--- src/rtl/icache_refill_if.sv ---
// rtl/icache_refill_if.sv - miss, memory-bus and SRAM-write signal bundle for icache_refill
interface icache_refill_if #(
  parameter int ADDR_WIDTH = 6,
  parameter int TAG_WIDTH  = 8,
  parameter int DATA_WIDTH = 128,
  parameter int N_WAY      = 4
);
  logic                  i_cache_miss;
  logic [31:0]           i_addr_miss;
  logic [N_WAY-1:0]      i_vic_miss;
  logic                  o_resp_miss;
  logic                  o_mem_req;
  logic [31:0]           o_mem_addr;
  logic                  i_mem_gnt;
  logic                  i_mem_rvalid;
  logic [31:0]           i_mem_rdata;
  logic                  o_tag_wren;
  logic [ADDR_WIDTH-1:0] o_tag_waddr;
  logic [TAG_WIDTH-1:0]  o_tag_wdata;
  logic [N_WAY-1:0]      o_way_wren;
  logic [DATA_WIDTH-1:0] o_data_wdata;
  logic                  o_init_done;

  modport master (
    output i_cache_miss, i_addr_miss, i_vic_miss, i_mem_gnt, i_mem_rvalid, i_mem_rdata,
    input  o_resp_miss, o_mem_req, o_mem_addr, o_tag_wren, o_tag_waddr, o_tag_wdata,
           o_way_wren, o_data_wdata, o_init_done
  );

  modport slave (
    input  i_cache_miss, i_addr_miss, i_vic_miss, i_mem_gnt, i_mem_rvalid, i_mem_rdata,
    output o_resp_miss, o_mem_req, o_mem_addr, o_tag_wren, o_tag_waddr, o_tag_wdata,
           o_way_wren, o_data_wdata, o_init_done
  );
endinterface

--- src/rtl/icache_refill.sv ---
// rtl/icache_refill.sv - instruction-cache line refill engine with post-reset tag invalidate sweep
// Optional ICACHE_RR_VICTIM_EN: per-set round-robin victim pointer replaces i_vic_miss.
module icache_refill #(
  parameter int ADDR_WIDTH = 6,
  parameter int TAG_WIDTH  = 8,
  parameter int DATA_WIDTH = 128,
  parameter int N_WAY      = 4
) (
  input  logic           i_clk,
  input  logic           i_rst_n,
  icache_refill_if.slave bus
);
  localparam int WORDS = DATA_WIDTH / 32;
  localparam int CW    = $clog2(WORDS) + 1;
  localparam int SETS  = 1 << ADDR_WIDTH;

  typedef enum logic [2:0] {S_INIT, S_IDLE, S_FETCH, S_WRITE, S_RESP} state_t;
  state_t state, state_n;

  logic [ADDR_WIDTH-1:0] init_cnt, init_cnt_n;
  logic                  init_done, init_done_n;
  logic                  pending, pending_n;
  logic [29:0]           addr_q, addr_n;
  logic [CW-1:0]         issue_cnt, issue_n;
  logic [CW-1:0]         rcnt, rcnt_n;
  logic [DATA_WIDTH-1:0] line_q, line_n;

  logic                  resp_q, resp_n;
  logic                  mem_req_q, mem_req_n;
  logic [31:0]           mem_addr_q, mem_addr_n;
  logic                  tag_wren_q, tag_wren_n;
  logic [ADDR_WIDTH-1:0] waddr_q, waddr_n;
  logic [TAG_WIDTH-1:0]  tag_wdata_q, tag_wdata_n;
  logic [N_WAY-1:0]      way_wren_q, way_wren_n;
  logic [DATA_WIDTH-1:0] data_wdata_q, data_wdata_n;

  logic [ADDR_WIDTH-1:0] idx_q;
  logic [TAG_WIDTH-2:0]  tag_q;
  logic [31:0]           base_q;
  logic [N_WAY-1:0]      victim;

  // Latched address keeps only the word-line part; the low two bits never matter.
  assign idx_q  = addr_q[0 +: ADDR_WIDTH];
  assign tag_q  = addr_q[ADDR_WIDTH +: TAG_WIDTH-1];
  assign base_q = {addr_q, 2'b00};

`ifdef ICACHE_RR_VICTIM_EN
  localparam int PW = (N_WAY > 1) ? $clog2(N_WAY) : 1;
  logic [PW-1:0] rr_ptr [SETS];

  assign victim = N_WAY'(1) << rr_ptr[idx_q];

  always_ff @(posedge i_clk or negedge i_rst_n) begin
    if (!i_rst_n) begin
      for (int s = 0; s < SETS; s++) rr_ptr[s] <= '0;
    end else if (state == S_INIT) begin
      rr_ptr[init_cnt] <= '0;
    end else if (state == S_WRITE) begin
      rr_ptr[idx_q] <= (rr_ptr[idx_q] == PW'(N_WAY-1)) ? '0 : rr_ptr[idx_q] + PW'(1);
    end
  end
`else
  logic [N_WAY-1:0] vic_q, vic_n;
  logic             vic_onehot;
  logic [N_WAY-1:0] vic_sel;

  // A corrupt (non-one-hot) hint from the search stage falls back to way 0.
  assign vic_onehot = (bus.i_vic_miss != '0) &&
                      ((bus.i_vic_miss & (bus.i_vic_miss - 1'b1)) == '0);
  assign vic_sel    = vic_onehot ? bus.i_vic_miss : N_WAY'(1);
  assign victim     = vic_q;
`endif

  always_ff @(posedge i_clk or negedge i_rst_n) begin
    if (!i_rst_n) state <= S_INIT;
    else          state <= state_n;
  end

  // Outputs are computed one step ahead and registered so they are all zero in reset.
  always_comb begin
    state_n      = state;
    init_cnt_n   = init_cnt;
    init_done_n  = init_done;
    pending_n    = pending;
    addr_n       = addr_q;
    issue_n      = issue_cnt;
    rcnt_n       = rcnt;
    line_n       = line_q;
    resp_n       = 1'b0;
    mem_req_n    = 1'b0;
    mem_addr_n   = '0;
    tag_wren_n   = 1'b0;
    waddr_n      = '0;
    tag_wdata_n  = '0;
    way_wren_n   = '0;
    data_wdata_n = '0;
`ifndef ICACHE_RR_VICTIM_EN
    vic_n        = vic_q;
`endif
    case (state)
      S_INIT: begin
        tag_wren_n = 1'b1;
        way_wren_n = '1;
        waddr_n    = init_cnt;
        init_cnt_n = init_cnt + 1'b1;
        if (bus.i_cache_miss && !pending) begin
          pending_n = 1'b1;
          addr_n    = bus.i_addr_miss[31:2];
`ifndef ICACHE_RR_VICTIM_EN
          vic_n     = vic_sel;
`endif
        end
        if (init_cnt == ADDR_WIDTH'(SETS-1)) state_n = S_IDLE;
      end
      S_IDLE: begin
        init_done_n = 1'b1;
        if (bus.i_cache_miss || pending) begin
          if (!pending) begin
            addr_n = bus.i_addr_miss[31:2];
`ifndef ICACHE_RR_VICTIM_EN
            vic_n  = vic_sel;
`endif
          end
          pending_n  = 1'b0;
          issue_n    = '0;
          rcnt_n     = '0;
          mem_req_n  = 1'b1;
          mem_addr_n = {addr_n, 2'b00};
          state_n    = S_FETCH;
        end
      end
      S_FETCH: begin
        if (mem_req_q && bus.i_mem_gnt) issue_n = issue_cnt + 1'b1;
        // Only responses to already-granted requests are accepted.
        if (bus.i_mem_rvalid && (rcnt != issue_cnt)) begin
          line_n[32*rcnt[CW-2:0] +: 32] = bus.i_mem_rdata;
          rcnt_n = rcnt + 1'b1;
        end
        mem_req_n = (issue_n < CW'(WORDS));
        if (mem_req_n) mem_addr_n = base_q + 32'(issue_n);
        if (rcnt_n == CW'(WORDS)) begin
          state_n      = S_WRITE;
          tag_wren_n   = 1'b1;
          way_wren_n   = victim;
          waddr_n      = idx_q;
          tag_wdata_n  = {1'b1, tag_q};
          data_wdata_n = line_n;
        end
      end
      S_WRITE: begin
        resp_n  = 1'b1;
        state_n = S_RESP;
      end
      S_RESP: state_n = S_IDLE;
      default: state_n = S_INIT;
    endcase
  end

  always_ff @(posedge i_clk or negedge i_rst_n) begin
    if (!i_rst_n) begin
      init_cnt     <= '0;
      init_done    <= 1'b0;
      pending      <= 1'b0;
      addr_q       <= '0;
      issue_cnt    <= '0;
      rcnt         <= '0;
      line_q       <= '0;
      resp_q       <= 1'b0;
      mem_req_q    <= 1'b0;
      mem_addr_q   <= '0;
      tag_wren_q   <= 1'b0;
      waddr_q      <= '0;
      tag_wdata_q  <= '0;
      way_wren_q   <= '0;
      data_wdata_q <= '0;
`ifndef ICACHE_RR_VICTIM_EN
      vic_q        <= '0;
`endif
    end else begin
      init_cnt     <= init_cnt_n;
      init_done    <= init_done_n;
      pending      <= pending_n;
      addr_q       <= addr_n;
      issue_cnt    <= issue_n;
      rcnt         <= rcnt_n;
      line_q       <= line_n;
      resp_q       <= resp_n;
      mem_req_q    <= mem_req_n;
      mem_addr_q   <= mem_addr_n;
      tag_wren_q   <= tag_wren_n;
      waddr_q      <= waddr_n;
      tag_wdata_q  <= tag_wdata_n;
      way_wren_q   <= way_wren_n;
      data_wdata_q <= data_wdata_n;
`ifndef ICACHE_RR_VICTIM_EN
      vic_q        <= vic_n;
`endif
    end
  end

  assign bus.o_resp_miss  = resp_q;
  assign bus.o_mem_req    = mem_req_q;
  assign bus.o_mem_addr   = mem_addr_q;
  assign bus.o_tag_wren   = tag_wren_q;
  assign bus.o_tag_waddr  = waddr_q;
  assign bus.o_tag_wdata  = tag_wdata_q;
  assign bus.o_way_wren   = way_wren_q;
  assign bus.o_data_wdata = data_wdata_q;
  assign bus.o_init_done  = init_done;
endmodule

--- src/flat_wrapper.sv ---
// flat-port wrapper written by rule: the top's interface ports become plain ports
module icache_refill_flat 
#(
  parameter int ADDR_WIDTH = 6,
  parameter int TAG_WIDTH  = 8,
  parameter int DATA_WIDTH = 128,
  parameter int N_WAY      = 4
)
  (i_clk, i_rst_n, bus_i_cache_miss, bus_i_addr_miss, bus_i_vic_miss, bus_i_mem_gnt, bus_i_mem_rvalid, bus_i_mem_rdata, bus_o_resp_miss, bus_o_mem_req, bus_o_mem_addr, bus_o_tag_wren, bus_o_tag_waddr, bus_o_tag_wdata, bus_o_way_wren, bus_o_data_wdata, bus_o_init_done);
  icache_refill_if #(.ADDR_WIDTH(ADDR_WIDTH), .TAG_WIDTH(TAG_WIDTH), .DATA_WIDTH(DATA_WIDTH), .N_WAY(N_WAY)) bus_i ();
  input  logic i_clk;
  input  logic i_rst_n;
  input wire logic [$bits(bus_i.i_cache_miss)-1:0] bus_i_cache_miss;
  input wire logic [$bits(bus_i.i_addr_miss)-1:0] bus_i_addr_miss;
  input wire logic [$bits(bus_i.i_vic_miss)-1:0] bus_i_vic_miss;
  input wire logic [$bits(bus_i.i_mem_gnt)-1:0] bus_i_mem_gnt;
  input wire logic [$bits(bus_i.i_mem_rvalid)-1:0] bus_i_mem_rvalid;
  input wire logic [$bits(bus_i.i_mem_rdata)-1:0] bus_i_mem_rdata;
  output wire logic [$bits(bus_i.o_resp_miss)-1:0] bus_o_resp_miss;
  output wire logic [$bits(bus_i.o_mem_req)-1:0] bus_o_mem_req;
  output wire logic [$bits(bus_i.o_mem_addr)-1:0] bus_o_mem_addr;
  output wire logic [$bits(bus_i.o_tag_wren)-1:0] bus_o_tag_wren;
  output wire logic [$bits(bus_i.o_tag_waddr)-1:0] bus_o_tag_waddr;
  output wire logic [$bits(bus_i.o_tag_wdata)-1:0] bus_o_tag_wdata;
  output wire logic [$bits(bus_i.o_way_wren)-1:0] bus_o_way_wren;
  output wire logic [$bits(bus_i.o_data_wdata)-1:0] bus_o_data_wdata;
  output wire logic [$bits(bus_i.o_init_done)-1:0] bus_o_init_done;
  assign bus_i.i_cache_miss = bus_i_cache_miss;
  assign bus_i.i_addr_miss = bus_i_addr_miss;
  assign bus_i.i_vic_miss = bus_i_vic_miss;
  assign bus_i.i_mem_gnt = bus_i_mem_gnt;
  assign bus_i.i_mem_rvalid = bus_i_mem_rvalid;
  assign bus_i.i_mem_rdata = bus_i_mem_rdata;
  assign bus_o_resp_miss = bus_i.o_resp_miss;
  assign bus_o_mem_req = bus_i.o_mem_req;
  assign bus_o_mem_addr = bus_i.o_mem_addr;
  assign bus_o_tag_wren = bus_i.o_tag_wren;
  assign bus_o_tag_waddr = bus_i.o_tag_waddr;
  assign bus_o_tag_wdata = bus_i.o_tag_wdata;
  assign bus_o_way_wren = bus_i.o_way_wren;
  assign bus_o_data_wdata = bus_i.o_data_wdata;
  assign bus_o_init_done = bus_i.o_init_done;
  icache_refill #(.ADDR_WIDTH(ADDR_WIDTH), .TAG_WIDTH(TAG_WIDTH), .DATA_WIDTH(DATA_WIDTH), .N_WAY(N_WAY)) u_core (.i_clk(i_clk), .i_rst_n(i_rst_n), .bus(bus_i));
endmodule
--- config.mk ---
export PLATFORM = asap7
export DESIGN_NAME = icache_refill_flat
export DESIGN_NICKNAME = d
export VERILOG_FILES = /design/src/rtl/icache_refill_if.sv /design/src/rtl/icache_refill.sv /design/src/flat_wrapper.sv
export SDC_FILE = /design/constraint.sdc
export NUM_CORES = 1
export LEC_CHECK = 0
export BUFFER_PORTS_ARGS = -buffer_cell BUFx2_ASAP7_75t_R
export CORE_ASPECT_RATIO = 0.6
export CORE_MARGIN = 2.5
export CORE_UTILIZATION = 63
export CORNER = WC
export DETAILED_ROUTE_END_ITERATION = 6
export GPL_TIMING_DRIVEN = 0
export PLACE_DENSITY = 0.85
export SYNTH_ARGS = -nofsm -noshare
export SYNTH_HDL_FRONTEND = slang
export SYNTH_SLANG_ARGS = --single-unit
export TNS_END_PERCENT = 100
--- constraint.sdc ---
# times in ps, capacitances in fF
create_clock -name i_clk -period 1617 [get_ports i_clk]
set_clock_uncertainty 20 [all_clocks]
set_input_delay 323.4 -clock i_clk [delete_from_list [all_inputs] [get_ports i_clk]]
set_output_delay 323.4 -clock i_clk [all_outputs]
set_load 5 [all_outputs]
### Word level (Yosys, flattened, before mapping)

Index checks and enable logic that the tools add are counted.
W data, S select, Z words.

| word-level totals | value |
|---|---|
| register bits | 360 |
| output and inout port bits | 182 |
| word-level logic and storage cells | 95 |

| operators by class | value |
|---|---|
| add/sub/neg operators | 6 |
| $lt $le $gt $ge | 1 |
| equality and inequality tests | 12 |
| shifts and indexed selects | 2 |
| muxes and demuxes | 41 |
| bitwise logic cells | 1 |
| reductions and logical operators | 15 |

Operators by type and width:

| cell | count |
|---|---|
| $mux W128 | 3 |
| $bwmux W128 | 1 |
| $shift A32 B34 Y128 const A | 1 |
| $shiftx A32 B34 Y128 | 1 |
| $mux W30 | 3 |
| $mux W32 | 2 |
| $pmux W32 S2 | 1 |
| $pmux W30 S2 | 1 |
| $neg A7 Y34 | 1 |
| $add A32 B3 Y32 | 1 |
| $mux W3 | 8 |
| $mux W4 | 5 |
| $mux W8 | 2 |
| $pmux W4 S2 | 2 |
| $pmux W3 S5 | 1 |
| $pmux W3 S2 | 2 |
| $pmux W6 S2 | 1 |
| $ne A2 B1 Y1 const B | 4 |
| $add A3 B1 Y3 const B | 2 |
| $add A6 B1 Y6 const B | 1 |
| $eq A3 B2 Y1 const B | 2 |
| $eq A3 B3 Y1 const B | 2 |
| $eq A6 B6 Y1 const B | 1 |
| $mux W6 | 1 |
| 18 further kinds | 29 |

### Longest topological paths before layout

Gate-level depths: netlist (run 1).

| logic depth | value |
|---|---|
| depth in word-level cells | 8 |
| gate-level depth with buffers | 12 |
| mapped depth without buffers | 6 |

### Least setup slack after synthesis (run 1)

No wires, ideal clock.

| timing path | value |
|---|---|
| kind | input to register |
| start point | input bus_i_mem_rvalid |
| end point | register u_core.data_wdata_q[108], in the netlist u_core.bus.o_data_wdata[108] |
| arrival time | 647.1 ps |
| path slack | 939.3 ps |
| stages | 10 |
| buffers on the path | 4 |
| path through | INVx1 -> AO31x2 -> AO32x1 -> BUFx6f -> NAND2x2 -> INVx3 -> BUFx12f -> BUFx6f -> OA211x2 -> BUFx6f |

| between the ends | value |
|---|---|
| longest elaborated chain between the ends | 6 |
| elaborated cells between the ends (all ways) | 7 |

RTL lines:

| item | RTL line | text |
|---|---|---|
| start: declaration | flat_wrapper.sv:17 | `input wire logic [$bits(bus_i.i_mem_rvalid)-1:0] bus_i_mem_rvalid;` |
| $logic_and A1 B1 Y1 (*) | icache_refill.sv:135 | `if (bus.i_mem_rvalid && (rcnt != issue_cnt)) begin` |
| $mux W3 | icache_refill.sv:135 |  |
| $mux W3 | icache_refill.sv:100 | `case (state)` |
| $eq A3 B3 Y1 | icache_refill.sv:141 | `if (rcnt_n == CW'(WORDS)) begin` |
| $mux W128 (*) | icache_refill.sv:141 |  |
| $mux W128 (*) | icache_refill.sv:100 |  |
| net u_core.data_wdata_n[108] | icache_refill.sv:35 | `logic [DATA_WIDTH-1:0] data_wdata_q, data_wdata_n;` |
| end signal: assignment | icache_refill.sv:194 | `data_wdata_q <= data_wdata_n;` |
| end: declaration | icache_refill.sv:35 |  |

Mark *: on every way through the listed nets, which the timed path passes. The rest lies on a longest branch. The select of a mux whose other input is x is not followed.
A chain may end at the register's enable or synchronous reset.

### Worst setup path in the final report (run 1)

| timing path | value |
|---|---|
| start point | register u_core.mem_req_q, in the netlist u_core.bus.o_mem_req |
| end point | output bus_o_mem_req |

RTL lines:

| item | RTL line | text |
|---|---|---|
| start: declaration | icache_refill.sv:29 | `logic mem_req_q, mem_req_n;` |
| start signal: assignment | icache_refill.sv:188 | `mem_req_q <= mem_req_n;` |
| end: declaration | flat_wrapper.sv:20 | `output wire logic [$bits(bus_i.o_mem_req)-1:0] bus_o_mem_req;` |

No word-level cell between the ends.

==> impl_results.md, run 1 <==
* Standard-cell row count at 55
* Simple-Gate Fraction of Synth Area at 12.8%
* Drt initial violations at 454
* DIE WIDTH at 30.2 um
* H-tree depth reported by CTS at 1
* Setup_tns at 0 ps
* Cell accounting for the most synthesized area: DFFASRHQNx1
* Root buffer cell: BUFx8
* M3 WL post-DR at 2740 um
* Non-Filler Instances at 2,348
* # port buffers at 252
* Vias in the first global route at 14.6k
* Initial core utilization at 64.3%
* Setup CP Type: flop to primary output
* Fraction of the mapped netlist area in adder cells at 0%
* Worst-Margin Slew at 168 ps
* Max stage delay on crit path at 87 ps
* Gpl congestion at 0.573
* #FFs+latches synth at 360
* Global route overflow at 0
* Yosys top cell area share at 56.9%
* Critical Path AT at 314 ps
* Antenna cells at 0
* Total I/O pin count at 255
* Layout area overhead at 19.9%
* Post-CTS setup buffer count at 0
* Worst setup EP type: primary output
* Tcrit/Tclk final at 40.7%
* HP Class: flop to flop
* Final hold vios at 0
* Switching Share at 36.3%
* Synth unique cells at 32
* Slew headroom at 47.6%
* Max-cap viol count at 0
* Clock tree sinks at 360
* Post-DP HPWL at 4130 um
* P_leak at 3220 nW
* Slew Limit Fails at 0
* Switching power at 0.000276 W
* Critical-path maximum fanout at 5
* Clock Pin Slew Worst Setup and Hold Paths at 28 ps
* XOR/XNOR share of the synthesized area at 1.00%
* Clock power share at 18.3%
* Drt pass-1 iters at 4
* Gate power share at 41.0%
* Seq pwr share at 40.7%
* Cts hold-fix bufs at 0
* Tot GR Track Use at 10.5%
* Die area at 607 sq um
* Slowest CP cell: DFFASRHQNx1
* Dpl cells at 2,316
* Pwr dens at 2650 mW/mm^2
* Routed Antenna Nets at 0
* Maximum number of pins on one net before global-route repair at 71
* CTS resizes at 0
* DR WL/cell at 2.33 um
* Routed wire length at 5480 um
* Layout cell share with drive strength beyond 1 at 32.5%
* Clk Latency, worst-skew pair at 128 ps
* DRC viols at 0
* Via/cell ratio at 7.01
* Crit path time final at 658 ps
* Layout Utilization at 77.1%
* Via count of the routed design at 16.5k
* Die Y at 20.1 um
* Post-synthesis sequential area ratio at 56.9%
* Worst Path Required at 1274 ps
* Routed length on M4 at 821 um
* Layout Nets at 2,272
* Yosys warns at 1
* P_int at 0.000483 W
* Largest family of logic cells by synthesized area: compound AO/OA/AOI/OAI gates
* Synth top area cells: DFFASRHQNx1 (57%), OA211x2 (6.3%), AO21x1 (6.1%)
* First-pass GRT wire length at 8190 um
* Longest Clk Path Bufs at 3
* Crit path cell chain: INVx1 -> BUFx2
* Compound-Gate Fraction of Synth Area at 15.5%
* Setup slack, reg-to-reg at 992 ps
* Run status: complete, no violations
* CTS tree: done
* Synth Cell Area at 240 sq um
* WHS at 59.4 ps
* Num CTS Buffers at 19
* Avg Cell Area, Syn at 0.154 sq um
* RSZ-0062 raised after global routing: false
* Final setup viols at 0
* Fmax at 1.52 GHz
* Max VDD drop at 0.00106 V
* Routed length on M2 at 1610 um
* Startpoint types: flop
* Core area at 373 sq um
* Post-Synthesis Cells at 1,562
==> layout by cell type, fill, tap and decap left out, drive strengths merged <==
cell type / n
NAND3: 1
NOR2: 132
OR3: 7
XNOR2: 4
AO21: 168
OA31: 1
AO32: 33
AND4: 2
OR2: 7
BUF: 540
OR5: 4
OA21: 9
AND2: 8
OA211: 129
OA33: 1
XOR2: 11
NAND2: 139
OAI21: 8
TIEHI: 360
OR4: 1
AO31: 2
DFFASRHQN: 360
OAI22: 5
INV: 230
AND3: 47
AO211: 1
==> worst paths after layout <==
path | endpoint | startpoint | cells past startpoint
worst max-delay path | bus_o_mem_req | u_core.bus.o_mem_req$_DFF_PN0_ | 2
min in group asynchronous | u_core.bus.o_data_wdata[73]$_DFF_PN0_ | i_rst_n | 1
worst min-delay path | u_core.bus.o_tag_waddr[3]$_DFF_PN0_ | u_core.addr_q[3]$_DFFE_PN0P_ | 1
max in group asynchronous | u_core.line_q[91]$_DFFE_PN0P_ | i_rst_n | 5
worst max register to register | u_core.bus.o_data_wdata[27]$_DFF_PN0_ | u_core.issue_cnt[2]$_DFFE_PN0P_ | 11
worst min register to register | u_core.bus.o_tag_waddr[3]$_DFF_PN0_ | u_core.addr_q[3]$_DFFE_PN0P_ | 1
==> logic make-up (layout without fill, tap and decap cells) <==
family	after synthesis	after routing
DFF	360	360
buffers and inverters	481	770
AOI/OAI and AO/OA	357	357
other	1	360
and+or+nand+nor	348	348
xor gates and xnor gates	15	15
==> state kept, by name (all words and copies together), names as in the netlist, 3 cells and up <==
register	cells
u_core.addr_q	30
u_core.bus.o_data_wdata	128
u_core.bus.o_mem_addr	32
u_core.bus.o_tag_waddr	6
u_core.bus.o_tag_wdata	8
u_core.bus.o_way_wren	4
u_core.init_cnt	6
u_core.issue_cnt	3
u_core.line_q	128
u_core.rcnt	3
u_core.state	3
u_core.vic_q	4
==> layer usage <==
layer / vias to the layer above / GRT usage (%) / part of all wire [%]
M1: 5764 / - / -
M2: 8936 / 23.3 / 29
M3: 1488 / 21.8 / 50
M4: 264 / 3.13 / 15
M5: 4 / 3.15 / 5.6
M6: 0 / 0 / 0
M7: - / 0 / 0
==> metrics by stage <==
step | setup slack [ps] | cell area, sq um | total power (W)
final | 959 | 288 | 0.000762
after global routing | 946 | 288 | 0.000785
after CTS | 955 | 288 | 0.000760
after detailed placement | 847 | 280 | 0.000622
after global placement | 126 | 278 | 0.000615
after floorplan | 939 | 256 | 0.000560
==> worst max-delay path: cells and delay by family, from the launching register on <==
kind,cells,cell delay [ps]
flip-flops,1,87
buffers and inverters,2,98
==> synth_stat cells (all sizes together) <==
cell	count
OAI21	8
AND3	47
INV	227
AO211	1
AND4	2
NAND2	139
XNOR2	4
AO21	168
AO31	2
OR2	7
XOR2	11
OR5	4
OA211	129
OR3	7
NAND3	1
AND2	8
OR4	1
TIEHI	1
NOR2	132
AO32	33
OA31	1
DFFASRHQN	360
OA33	1
OA21	9
BUF	254
OAI22	5
==> area by class of cell <==
| class | count | area (sq um) |
|---|---|---|
| fillers | 1741 | 85.3 |
| inverters | 227 | 9.96 |
| plain buffers | 254 | 23.0 |
| well taps | 138 | 4.02 |
| clock inverters | 3 | 0.350 |
| repair buffers | 257 | 20.7 |
| tie cells | 360 | 15.7 |
| flip-flops and latches | 360 | 136 |
| multi-input cells | 720 | 70.4 |
| clock buffers | 29 | 7.06 |
==> power by group through the flow <==
stage | Clock, W | Sequential [W] | Combinational, W
2_1_floorplan | 0 | 0.000308 | 0.000252
3_3_place_gp | 0 | 0.000314 | 0.000301
3_5_place_dp | 0 | 0.000314 | 0.000309
4_1_cts | 0.000140 | 0.000310 | 0.000310
5_1_grt | 0.000146 | 0.000314 | 0.000326
6_report | 0.000139 | 0.000310 | 0.000312
Power figures use the tool's default switching activity.
==> run 2: changes to the inputs <==
--- a/config.mk
+++ b/config.mk
@@ -8,11 +8,11 @@
 export BUFFER_PORTS_ARGS = -buffer_cell BUFx2_ASAP7_75t_R
 export CORE_ASPECT_RATIO = 0.6
 export CORE_MARGIN = 2.5
-export CORE_UTILIZATION = 63
+export CORE_UTILIZATION = 53
 export CORNER = WC
 export DETAILED_ROUTE_END_ITERATION = 6
 export GPL_TIMING_DRIVEN = 0
-export PLACE_DENSITY = 0.85
+export PLACE_DENSITY = 0.76
 export SYNTH_ARGS = -nofsm -noshare
 export SYNTH_HDL_FRONTEND = slang
 export SYNTH_SLANG_ARGS = --single-unit
==> constraint.sdc (replaced) <==
# times in ps, capacitances in fF
create_clock -name i_clk -period 550 [get_ports i_clk]
set_clock_uncertainty 20 [all_clocks]
set_input_delay 110 -clock i_clk [delete_from_list [all_inputs] [get_ports i_clk]]
set_output_delay 110 -clock i_clk [all_outputs]
set_load 5 [all_outputs]
==> run 2 against run 1 <==
The flow now finishes with violations (setup timing). Via count shrank 0.60%. Setup slack got worse by 960 ps. Clock power grew to 3.1 times the previous value. Non-clock buffer count increased by 19. Register-to-register slack worse by 990 ps. Sequential cell count unchanged. Critical path type is now flop to flop.
==> impl_results.md, run 2 (synthesized netlist as in run 1, its figures left out) <==
* Run status: finished, violations left
* Failing checks: setup timing
* DIE WIDTH at 32.5 um
* Core area at 444 sq um
* Clock tree sinks at 360
* Via/cell ratio at 6.87
* DR WL/cell at 2.33 um
* Slew Limit Fails at 0
* Maximum number of pins on one net before global-route repair at 71
* Layout cell share with drive strength beyond 1 at 33.3%
* Reg2reg end: u_core.bus.o_data_wdata[96]$_DFF_PN0_
* Worst Path Required at 643 ps
* RSZ-0062 raised after global routing: true
* Most frequent cells in the layout: BUFx2 (383), DFFASRHQNx1 (360), TIEHIx1 (360)
* Longest Clk Path Bufs at 3
* Hold-critical path endpoint: u_core.line_q[58]$_DFFE_PN0P_
* Max VDD drop at 0.00449 V
* Worst setup EP type: flop
* Clock Pin Slew Worst Setup and Hold Paths at 27 ps
* Final total power at 0.00227 W
* Tcrit/Tclk final at 100%
* Area of the multi-input gates at 70.6 sq um
* Placed Area at 281 sq um
* Pwr dens at 7800 mW/mm^2
* Commonest non-fill, non-tap cell in the layout: BUFx2
* Critical-path maximum fanout at 10
* HP Class: input pin to flop
* Hold path cells at 2
* Final hold vios at 0
* Vias in the first global route at 14.6k
* H-tree depth reported by CTS at 1
* Routed Antenna Nets at 0
* Die area at 697 sq um
* Setup slack, reg-to-reg at -0.1 ps
* FF+latch area at 136 sq um
* # port buffers at 252
* Clk Latency, worst-skew pair at 130 ps
* R2R cell count at 10
* Via count of the routed design at 16.4k
* Num CTS Buffers at 19
* Total I/O pin count at 255
* Routed wire length at 5550 um
* Setup CP Type: flop to flop
* Layout area overhead at 21.5%
* Final setup viols at 1
* Initial core utilization at 54.1%
* Non-Filler Instances at 2,381
* Design Area, Final at 291 sq um
* Critical Path AT at 643 ps
* Crit path time final at 550 ps
* Dpl cells at 2,329
* Post-DP HPWL at 4130 um
* First-pass GRT wire length at 8310 um
* Fillers at 2,249
* Reg2Reg Launch Point: u_core.issue_cnt[2]$_DFFE_PN0P_
* Worst-Margin Slew at 181 ps
* Die Y at 21.5 um
* Drt initial violations at 519
* Standard-cell row count at 60
* CTS tree: done
* Antenna cells at 0
* DRC viols at 0
* Hold path startpoint: bus_i_mem_rdata[26]
* Startpoint types: flop
* Drt pass-1 iters at 6
* Slew headroom at 43.5%
* Max-cap viol count at 0
* Setup_tns at -0.101 ps
* P_leak at 3310 nW
* Final worst slack at -0.101 ps
* Root buffer cell: BUFx8
* Global route overflow at 0
* Fmax at 1.82 GHz
* Tot GR Track Use at 9.30%
* Gpl congestion at 0.564
* Layout Nets at 2,291
==> run 2: changes by cell type in the layout (fill, tap and decap cells not counted), sizes merged <==
cell	before	now
BUF	540	559
INV	230	231
==> run 2: stage by stage <==
step | util, % | setup WS, ps | hold slack [ps]
after global placement | 62.8 | -749 | 63.3
after global routing | 65.7 | -6.30 | 1.30
after CTS | 65.5 | -4.57 | 2.53
final | 65.7 | -0.101 | 6.40
after detailed placement | 63.3 | -48.6 | 64.4
after floorplan | - | -0.912 | 59.2
==> run 2: repair_timing <==
action	in CTS	in global routing
setup buffers	14	6
gates cloned	2	1
endpoints found under the hold margin	30	2
endpoints found under the setup margin	158	149
gates resized for setup	17	13
hold buffers	6	1
pin swaps	10	8
==> run 2: worst max-delay path, cell delays in order (launching register included) <==
cell and delay [ps]:
DFFASRHQNx1 100, BUFx3 39, XNOR2x2 61, AO31x2 35, AO32x1 60, NAND2x2 33
INVx4 27, BUFx12f 37, BUFx12f 31, OA211x2 53, BUFx3 30
==> run 2: worst max path at each step <==
| stage | from | depth (start not counted) | slack (ps) | end |
|---|---|---|---|---|
| after CTS | u_core.rcnt[0]$_DFFE_PN0P_ | 12 | -5 | u_core.bus.o_data_wdata[28]$_DFF_PN0_ |
| after floorplan | u_core.issue_cnt[0]$_DFFE_PN0P_ | 11 | -0.9 | u_core.bus.o_data_wdata[108]$_DFF_PN0_ |
| after global placement | i_rst_n | 1 | -749 | u_core.bus.o_data_wdata[91]$_DFF_PN0_ |
| final | u_core.issue_cnt[2]$_DFFE_PN0P_ | 10 | -0.1 | u_core.bus.o_data_wdata[96]$_DFF_PN0_ |
| after global routing | u_core.rcnt[0]$_DFFE_PN0P_ | 11 | -6 | u_core.bus.o_data_wdata[30]$_DFF_PN0_ |
| after detailed placement | u_core.issue_cnt[2]$_DFFE_PN0P_ | 11 | -49 | u_core.bus.o_data_wdata[37]$_DFF_PN0_ |
==> run 2: metal layers <==
layer  wire length [um]  GRT usage (%)  vias up  part of all wire, %
M2                 1840           21.7     8871                   33
M6                    1              0        2                0.018
M7                    0              0        -                    0
M4                  751           2.84      256                   14
M1                    -              -     5803                    -
M5                  308           2.60        6                  5.6
M3                 2640           18.6     1419                   48
==> run 2: final cells by class <==
| cell class | count | area share, % |
|---|---|---|
| Sequential cell | 360 | 46.9 |
| Buffer | 244 | 7.74 |
| Clock inverter | 4 | 0.140 |
| Tap cell | 151 | 1.51 |
| Inverter | 227 | 3.42 |
| Tie cell | 360 | 5.41 |
| Clock buffer | 29 | 2.57 |
| Multi-Input combinational cell | 720 | 24.2 |
| Timing Repair Buffer | 286 | 8.13 |
==> run 2: report_power, final <==
group	switching, W	total, W	leakage, nW	internal (W)
registers	0.000128	0.000907	776	0.000778
clock network	0.000201	0.000427	166	0.000226
logic	0.000486	0.000939	2370	0.000450
total	0.000815	0.00227	3310	0.00145
